**src/rtl/serial_adder_ctrl.sv**
```systemverilog
// Bit-serial WIDTH-bit adder that streams operand bits, LSB first, through a single-bit full adder.
// Optional signed-overflow output enabled by defining SERIAL_ADDER_OVF_EN.

module full_adder (
    input  logic x,
    input  logic y,
    input  logic c_in,
    output logic sum,
    output logic c_out
);
    assign sum   = x ^ y ^ c_in;
    assign c_out = (x & y) | (c_in & (x ^ y));
endmodule

module serial_adder_ctrl #(
    parameter int WIDTH = 8
) (
    input  logic             clk,
    input  logic             rst_n,
    input  logic             start,
    input  logic [WIDTH-1:0] a,
    input  logic [WIDTH-1:0] b,
    input  logic             c_in,
    output logic             busy,
    output logic             done,
    output logic [WIDTH-1:0] sum,
    output logic             c_out
`ifdef SERIAL_ADDER_OVF_EN
   ,output logic             ovf
`endif
);
    localparam int CNT_W = (WIDTH > 1) ? $clog2(WIDTH) : 1;

    typedef enum logic [1:0] {IDLE, SHIFT, DONE} state_t;

    state_t           state, state_next;
    logic [WIDTH-1:0] a_sr, b_sr, res_sr, res_next, sum_q;
    logic             carry_q, c_out_q;
    logic [CNT_W-1:0] cnt;
    logic             fa_sum, fa_cout, last_bit;
`ifdef SERIAL_ADDER_OVF_EN
    logic             ovf_q;
`endif

    full_adder u_fa (
        .x     (a_sr[0]),
        .y     (b_sr[0]),
        .c_in  (carry_q),
        .sum   (fa_sum),
        .c_out (fa_cout)
    );

    assign last_bit = (cnt == CNT_W'(WIDTH - 1));
    // The new sum bit enters at the MSB so that after WIDTH shifts bit 0 holds the first sum bit.
    assign res_next = (res_sr >> 1) | (WIDTH'(fa_sum) << (WIDTH - 1));

    always_ff @(posedge clk or negedge rst_n) begin
        if (!rst_n) state <= IDLE;
        else        state <= state_next;
    end

    always_comb begin
        state_next = state;
        case (state)
            IDLE:    if (start) state_next = SHIFT;
            SHIFT:   if (last_bit) state_next = DONE;
            DONE:    state_next = IDLE;
            default: state_next = IDLE;
        endcase
    end

    always_ff @(posedge clk or negedge rst_n) begin
        if (!rst_n) begin
            a_sr    <= '0;
            b_sr    <= '0;
            res_sr  <= '0;
            sum_q   <= '0;
            carry_q <= 1'b0;
            c_out_q <= 1'b0;
            cnt     <= '0;
`ifdef SERIAL_ADDER_OVF_EN
            ovf_q   <= 1'b0;
`endif
        end else begin
            case (state)
                IDLE: begin
                    if (start) begin
                        a_sr    <= a;
                        b_sr    <= b;
                        carry_q <= c_in;
                        cnt     <= '0;
                    end
                end
                SHIFT: begin
                    a_sr    <= a_sr >> 1;
                    b_sr    <= b_sr >> 1;
                    res_sr  <= res_next;
                    carry_q <= fa_cout;
                    cnt     <= cnt + CNT_W'(1);
                    // Published results only move on the final bit so they hold between operations.
                    if (last_bit) begin
                        sum_q   <= res_next;
                        c_out_q <= fa_cout;
`ifdef SERIAL_ADDER_OVF_EN
                        ovf_q   <= carry_q ^ fa_cout;
`endif
                    end
                end
                default: ;
            endcase
        end
    end

    assign busy  = (state == SHIFT);
    assign done  = (state == DONE);
    assign sum   = sum_q;
    assign c_out = c_out_q;
`ifdef SERIAL_ADDER_OVF_EN
    assign ovf   = ovf_q;
`endif

endmodule

```
**config.mk**
```make
export PLATFORM = ihp-sg13g2
export DESIGN_NAME = serial_adder_ctrl
export DESIGN_NICKNAME = d
export VERILOG_FILES = /design/src/rtl/serial_adder_ctrl.sv
export SDC_FILE = /design/constraint.sdc
export NUM_CORES = 1
export LEC_CHECK = 0
export BUFFER_PORTS_ARGS = -buffer_cell sg13g2_buf_2
export CAP_MARGIN = 25
export CORE_MARGIN = 30
export CORE_UTILIZATION = 49
export CTS_CLUSTER_DIAMETER = 40
export CTS_CLUSTER_SIZE = 7
export DETAILED_ROUTE_END_ITERATION = 12
export PLACE_DENSITY_LB_ADDON = 0.25
export SLEW_MARGIN = 20
export SYNTH_ARGS = -nofsm -noshare
export SYNTH_HDL_FRONTEND = slang
export SYNTH_SLANG_ARGS = --single-unit
```
**constraint.sdc**
```tcl
create_clock -name clk -period 1.2 [get_ports clk]
set_input_delay 0.24 -clock clk [delete_from_list [all_inputs] [get_ports clk]]
set_output_delay 0.24 -clock clk [all_outputs]
set_load 0.01 [all_outputs]
```
==> results.cfg, run 1 <==
[layout]
num-fill-cells = 299
fin_cells = 168
final_core_util = 0.590
area_delta_synth_final_pct = 14.2
n_antenna_cell = 0
drive_above_1_share = 0.321
layout.nets = 188

[cts]
clkTransAtPathRegs_ns = 0.04
cts_inserted_buffers = 9
clock_path_buffers = 2
clockRootBuffer = buf_4
cts_hold_buf = 0
cts_tree = done
clock_latency_ns = 0.22
cts.sinks = 38
h-tree-depth = 3

[setup_path]
cp_cell_sequence = nand2b_2 -> inv_2 -> buf_2
end_kind = primary output
crit_fanout = 8
cpPeakStageDelay_ns = 0.24
crit_path_start = state[1]
crit_required_ns = 0.96
arrival_ns = 0.81
r2r_start = state[0]
path_delay_family = flip-flops
crit_type = reg2out
worst_setup_path_start_kind = flop
crit_slowest_cell = dfrbpq_1
cp.buffers_inverters = 2

[timing]
tns_ns = 0
relSlewSlack = 0.912
finalClockSkew_ns = 0.00335
finalCriticalPeriod_ns = 1.05
drv_fanout = 0
maxSlewViolCount = 0
fmax_ghz = 0.953
finalHoldViolCount = 0
min_period_over_period = 0.874
hold_ws_ns = 0.196
tightest_slew_ns = 0.222
setup_viol = 0
rsz0062_at_grt = false

[synthesis]
syn_nets = 140
seq_area_frac_synth = 0.605
avgSynthCellArea_um2 = 25.6
synth-seq-cells = 38
yosys.area.top_type = dfrbpq_1
synth_cells = 120
netlist_area_um2 = 3080
ys_warn_count = 1
synth_top_area_share = 0.605
synth.distinct_cells = 24
ys_top_cells_by_area = dfrbpq_1 (61%), mux2_1 (25%), buf_8 (3.1%)

[global_route]
grt_pass1_vias = 1132
grt_pass1_wl_um = 7680
grt_usage = 0.0372
grt_max_degree = 9
antenna_found_initial = 0
overflow = 0

[status]
outcome = complete, no violations

[power_and_ir_drop]
p_sw_mw = 0.992
p_leak_nw = 176
p_clk_frac = 0.119
intPower_mw = 3.64
pwr-share-seq = 0.598
ir_worst_vdd_v = 0.0132
combPwrFrac = 0.283
power_per_cell_area_nw_per_um2 = 1320
fin_total_pwr_mw = 4.64
p_sw_frac = 0.214

[floorplan]
coreArea_um2 = 5950
io_pins = 31
dieArea_um2 = 19400
start_util = 0.517
num_rows = 20
dieWidth_um = 139
taps = 0
die_y_um = 139

[place]
place_inst = 157
io_buffers = 30
place.detailed.hpwl_um = 3910
gp_congestion = 0.497

[worst_hold_path]
min_path_type = in2reg
hold_start = a[7]

[drt]
dr.pass1.iters = 4
drcViolationCount = 0
detail-route-antenna-nets = 0
vias = 1029
drt_iter0_drc = 30
wl_um = 4940
vias_per_cell = 6.13
wl_per_cell_um = 29.4

[run]
max_cap_violations = 0
## cells by family (layout without fill, tap and decap cells)
logic type / count (synthesis) / in the layout / synth area share
buffers and inverters: 10 / 58 / 0.0431
and+or+nand+nor: 15 / 15 / 0.0448
muxes: 44 / 44 / 0.260
AOI/OAI and AO/OA: 11 / 11 / 0.0371
DFF: 38 / 38 / 0.605
xor gates and xnor gates: 2 / 2 / 0.00944
## cells in the final DEF, fill, tap and decap left out
cell type  Yosys  routed
buf_1          0       2
nand3_1        1       1
buf_4          0      10
xnor2_1        2       2
a221oi_1       1       1
mux2_1        43      43
mux2_2         1       1
nand2b_1       1       1
a21o_1         1       1
nand2b_2       1       1
o21ai_1        4       4
nor2_1         4       4
inv_2          0       1
nor3_1         1       1
nor2b_1        1       1
inv_1          5       6
nand2_1        1       1
buf_2          0      37
or2_1          1       1
dfrbpq_1      38      38
or2_2          1       1
and2_1         1       1
buf_8          4       1
nor2_2         1       1
nand4_1        1       1
a22oi_1        3       3
a21oi_1        2       2
inv_4          1       1
## Yosys cell counts
master	n
nand3_1	1
a21o_1	1
nor3_1	1
nor2_2	1
or2_2	1
a22oi_1	3
inv_1	5
o21ai_1	4
buf_8	4
nand2b_1	1
mux2_2	1
nor2_1	4
a21oi_1	2
mux2_1	43
and2_1	1
nand2b_2	1
inv_4	1
nand4_1	1
a221oi_1	1
dfrbpq_1	38
nand2_1	1
xnor2_1	2
or2_1	1
nor2b_1	1
## layout make-up
class	count	area, um^2	area share
sequential	38	1860	0.530
multi-input combinational	72	1080	0.308
timing repair buffer	41	388	0.111
clock buffer	9	131	0.0372
inverter	6	39.9	0.0114
clock inverter	2	10.9	0.00310
## path summary, 6_finish.rpt
kind	slack (ns)	end	depth (start not counted)
setup reg to reg	0.19	sum[2]	4
hold reg to reg	0.31	cnt[2]	1
min in group asynchronous	0.26	sum[2]	1
max in group asynchronous	0.65	a_sr[3]	2
hold / removal	0.20	a_sr[7]	3
setup / recovery	0.15	busy	3
## stage by stage
stage / area, um^2 / setup WS (ns)
CTS: 3510 / 0.0784
global route: 3510 / 0.0597
global placement: 3370 / 0.247
finish: 3510 / 0.151
detailed placement: 3370 / 0.207
floorplan: 3080 / 0.340
## worst reg2reg max path, stage delays in order, from the launching register on
cell      delay, ns
dfrbpq_1       0.24
nand4_1        0.15
or2_1          0.18
buf_2          0.16
mux2_1         0.16
## power groups by stage
stage | registers, mW | logic [mW] | clock network, mW
2_1_floorplan | 2.75 | 1.04 | 0
3_3_place_gp | 2.78 | 1.29 | 0
3_5_place_dp | 2.80 | 1.33 | 0
4_1_cts | 2.78 | 1.34 | 0.575
5_1_grt | 2.82 | 1.43 | 0.620
6_report | 2.77 | 1.31 | 0.554
## state kept, by name, summed over array words and instances, names as in the netlist
register and count:
state 2, b_sr 8, cnt 3, sum 8, c_out 1, res_sr 7, a_sr 8, carry_q 1
## routing by layer
layer	vias up	routed length, um	global-route usage
Metal1	551	-	-
Metal2	462	2600	0.0932
Metal5	-	0	0
Metal4	0	84	0
Metal3	16	2260	0.0593
## timing repair
action                                  in CTS  in global routing
resized for setup                            0                  1
setup buffers                                0                  0
endpoints found under the setup margin       0                  1
(Power assumes the default switching activity.)
==> run 2, diff against run 1 <==
CORE_UTILIZATION = 40   (was 49)
==> run 2 against run 1 <==
Effect of this change: register-to-register slack is essentially flat; worst hold slack better by 0.0076 ns; first-iteration DRC count grew 80%; critical path type unchanged; critical path depth unchanged; largest power group unchanged; clock-buffer cell count unchanged.
==> results.cfg, run 2 (synthesis gave the netlist of run 1 again) <==
[status]
outcome = complete, no violations

[timing]
tns_ns = 0
rsz0062_at_grt = false
maxSlewViolCount = 0
finalClockSkew_ns = 0.00422
tightest_slew_ns = 0.225
setup_ws_ns = 0.117
finalHoldViolCount = 0
setup_viol = 0
drv_fanout = 0
min_period_over_period = 0.902
fmax_ghz = 0.924
relSlewSlack = 0.910
finalCriticalPeriod_ns = 1.08

[floorplan]
num_rows = 23
taps = 0
dieWidth_um = 148
io_pins = 31
die_y_um = 148
coreArea_um2 = 7600
start_util = 0.405
dieArea_um2 = 21800

[cts]
clkTransAtPathRegs_ns = 0.04
clockRootBuffer = buf_4
clock_latency_ns = 0.23
cts_tree = done
cts_inserted_buffers = 9
clock_path_buffers = 2
h-tree-depth = 3
cts.sinks = 38

[global_route]
grt_pass1_vias = 1145
overflow = 0
antenna_found_initial = 0
grt_pass1_wl_um = 8030
grt_max_degree = 9
grt_usage = 0.0346

[drt]
detail-route-antenna-nets = 0
wl_metal2_um = 2760
wl_per_cell_um = 30.6
metal4WireLength_um = 39
drt_iter0_drc = 54
vias_per_cell = 6.05
vias = 1034
wl_um = 5230
dr.pass1.iters = 4
dr_wl_metal3_um = 2430
drcViolationCount = 0

[layout]
final_cell_mix = mux2_1 (43), dfrbpq_1 (38), buf_2 (32)
area_delta_synth_final_pct = 13.9
layout.nets = 191
final_common_cell = mux2_1
drive_above_1_share = 0.275
n_antenna_cell = 0
num-fill-cells = 421

[power_and_ir_drop]
power_per_cell_area_nw_per_um2 = 1320
ir_worst_vdd_v = 0.00424
fin_total_pwr_mw = 4.63
p_leak_nw = 280

[setup_path]
crit_type = reg2out
worst_setup_path_start_kind = flop
crit_required_ns = 0.96
arrival_ns = 0.84
end_kind = primary output
crit_fanout = 7

[place]
pre_cts_slack_ns = 0.201
io_buffers = 30
gp_congestion = 0.517
place.detailed.hpwl_um = 4080

[worst_hold_path]
min_path_type = in2reg

[run]
max_cap_violations = 0
-- run 2: cell count changes in the layout (fill, tap and decap cells not counted) --
cell,previous run,this run
buf_2,37,32
buf_1,2,12
buf_4,10,9
buf_8,1,0
-- run 2: worst max-delay path, cell delays in order, from the launching register on --
cell and delay (ns):
dfrbpq_1 0.24, nand2b_2 0.17, inv_2 0.10, buf_2 0.11
-- run 2: layout make-up --
cell class	instances	area, um^2	area share
repair buffers	44	377	0.108
clock inverters	2	10.9	0.00311
inverters	6	39.9	0.0114
flip-flops and latches	38	1860	0.532
clock buffers	9	131	0.0373
multi-input cells	72	1080	0.309
-- run 2: where the power goes --
part	switching, mW	internal, mW
combinational	0.479	0.820
clock	0.285	0.280
sequential	0.236	2.53
-- run 2: path summary, 6_finish.rpt --
path                       startpoint       to  slack, ns  cells after the start
max                          state[0]     busy       0.12                      3
min                              b[7]  b_sr[7]       0.20                      3
max reg2reg                  state[0]   sum[0]       0.18                      4
min reg2reg                     c_out    c_out       0.28                      2
max in group asynchronous       rst_n   sum[6]       0.65                      2
min in group asynchronous       rst_n  a_sr[6]       0.25                      1
-- run 2: what timing repair did --
| item | CTS | global route |
|---|---|---|
| hold buffers | 0 | 0 |
| setup endpoints to repair | 0 | 1 |
| gates resized for setup | 0 | 1 |
| setup buffers | 0 | 0 |
-- run 2: per-stage QoR --
stage          cells  hold slack (ns)  cell area [um^2]  utilization
2_1_floorplan    120            0.272              3080            -
3_3_place_gp     160            0.273              3360        0.442
3_5_place_dp     160            0.276              3360        0.442
4_1_cts          171            0.193              3500        0.461
5_1_grt          171            0.210              3500        0.461
6_report         171            0.203              3500        0.461
-- run 2: per-layer routing --
| layer | GRT usage | share of wire | up-vias |
|---|---|---|---|
| Metal3 | 0.0571 | 0.46 | 10 |
| Metal1 | - | - | 560 |
| Metal2 | 0.0838 | 0.53 | 464 |
| Metal4 | 0 | 0.0075 | 0 |
| Metal5 | 0 | 0 | - |
==> run 3, diff against run 2 <==
==> constraint.sdc (replaced) <==
create_clock -name clk -period 1.2 [get_ports clk]
set_input_delay 0 -clock clk [delete_from_list [all_inputs] [get_ports clk]]
set_output_delay 0 -clock clk [all_outputs]
set_load 0.01 [all_outputs]
==> run 3 against run 2 <==
Effect of this change: combinational power about the same; total power up 0.27%; cell count up 1.8%; routed wire length up 0.25%; via count up 2.1%; setup slack better by 0.046 ns; sequential share of layout area down 0.89 points; global-route usage up 0.11 points; non-clock buffer count up 3.
==> results.cfg, run 3 (synthesis gave the netlist of run 1 again) <==
[setup_path]
cpPeakStageDelay_ns = 0.24
arrival_ns = 1.14
cp_cell_sequence = nand4_1 -> or2_1 -> buf_2 -> mux2_1
worst_setup_path_start_kind = flop
crit_fanout = 8
r2r_start = state[0]
crit_required_ns = 1.30
path_delay_family = simple AND/OR/NAND/NOR gates
end_kind = flop
crit_type = reg2reg
crit_path_start = state[0]
crit_slowest_cell = dfrbpq_1
cp.buffers_inverters = 1

[global_route]
antenna_found_initial = 0
grt_max_degree = 9
overflow = 0
grt_usage = 0.0357
grt_pass1_wl_um = 8230
grt_pass1_vias = 1200

[timing]
min_period_over_period = 0.864
tightest_slew_ns = 0.211
relSlewSlack = 0.916
drv_fanout = 0
setup_viol = 0
finalClockSkew_ns = 0.00498
finalHoldViolCount = 0
tns_ns = 0
maxSlewViolCount = 0
fmax_ghz = 0.965
finalCriticalPeriod_ns = 1.04
rsz0062_at_grt = false

[place]
place.detailed.hpwl_um = 4120
io_buffers = 30
gp_congestion = 0.526

[layout]
n_antenna_cell = 0
final_common_cell = mux2_1
final_core_util = 0.469
drive_above_1_share = 0.276
layout.nets = 194
area_delta_synth_final_pct = 15.8
final_cell_mix = mux2_1 (43), dfrbpq_1 (38), buf_2 (34)

[cts]
clock_path_buffers = 2
cts_inserted_buffers = 9
clock_latency_ns = 0.23
clkTransAtPathRegs_ns = 0.04
cts.sinks = 38
cts_tree = done
clockRootBuffer = buf_4
h-tree-depth = 3
cts_resized = 0

[power_and_ir_drop]
power_per_cell_area_nw_per_um2 = 1300
ir_worst_vdd_v = 0.00631
p_leak_nw = 276

[drt]
vias_per_cell = 6.07
drt_iter0_drc = 53
drcViolationCount = 0
vias = 1056
detail-route-antenna-nets = 0
wl_um = 5240
wl_per_cell_um = 30.1
wl_metal2_um = 2770
dr_wl_metal3_um = 2440
dr.pass1.iters = 5
metal4WireLength_um = 34

[floorplan]
dieWidth_um = 148
die_y_um = 148
start_util = 0.405
taps = 0
dieArea_um2 = 21800
num_rows = 23
coreArea_um2 = 7600
io_pins = 31

[worst_hold_path]
hold_start = a[2]
min_path_type = in2reg

[status]
outcome = complete, no violations

[run]
max_cap_violations = 0
[run 3: path summary, 6_finish.rpt]
kind / to / slack (ns) / depth (start not counted)
setup / recovery: sum[3] / 0.16 / 4
hold / removal: a_sr[2] / 0.05 / 3
setup reg to reg: sum[3] / 0.16 / 4
hold reg to reg: c_out / 0.29 / 2
max in group asynchronous: sum[5] / 0.47 / 4
min in group asynchronous: res_sr[7] / 0.36 / 2
[run 3: layer usage]
metal	share of wire	track usage
Metal2	0.53	0.0875
Metal3	0.47	0.0581
Metal4	0.0065	0
Metal5	0	0
[run 3: power by group]
group | internal, mW | total, mW | switching (mW)
logic | 0.825 | 1.30 | 0.476
clock network | 0.279 | 0.559 | 0.280
registers | 2.53 | 2.78 | 0.251
total | 3.63 | 4.64 | 1.01
[run 3: through the flow]
step / instance area, um^2 / cells / worst slack, ns / hold slack, ns / total power, mW
floorplan: 3080 / 120 / 0.340 / 0.0970 / 3.80
global placement: 3350 / 159 / 0.191 / 0.184 / 4.06
detailed placement: 3350 / 159 / 0.164 / 0.190 / 4.12
CTS: 3550 / 173 / 0.145 / 0.00107 / 4.69
global route: 3560 / 174 / 0.0799 / 0.0467 / 4.90
finish: 3560 / 174 / 0.164 / 0.0493 / 4.64
[run 3: repair_timing]
| action | in CTS | in global routing |
|---|---|---|
| hold endpoints to repair | 3 | 1 |
| setup buffers | 0 | 0 |
| hold buffers | 3 | 1 |
[run 3: worst reg2reg max path: stages, from the launching register on]
cell      delay (ns)
dfrbpq_1        0.24
nand4_1         0.18
or2_1           0.19
buf_2           0.16
mux2_1          0.15
[run 3: area by class of cell]
type,count,area (um^2)
fillers,425,4030
clock inverters,2,10.9
clock buffers,9,131
inverters,6,38.1
flip-flops and latches,38,1860
repair buffers,47,439
multi-input cells,72,1080
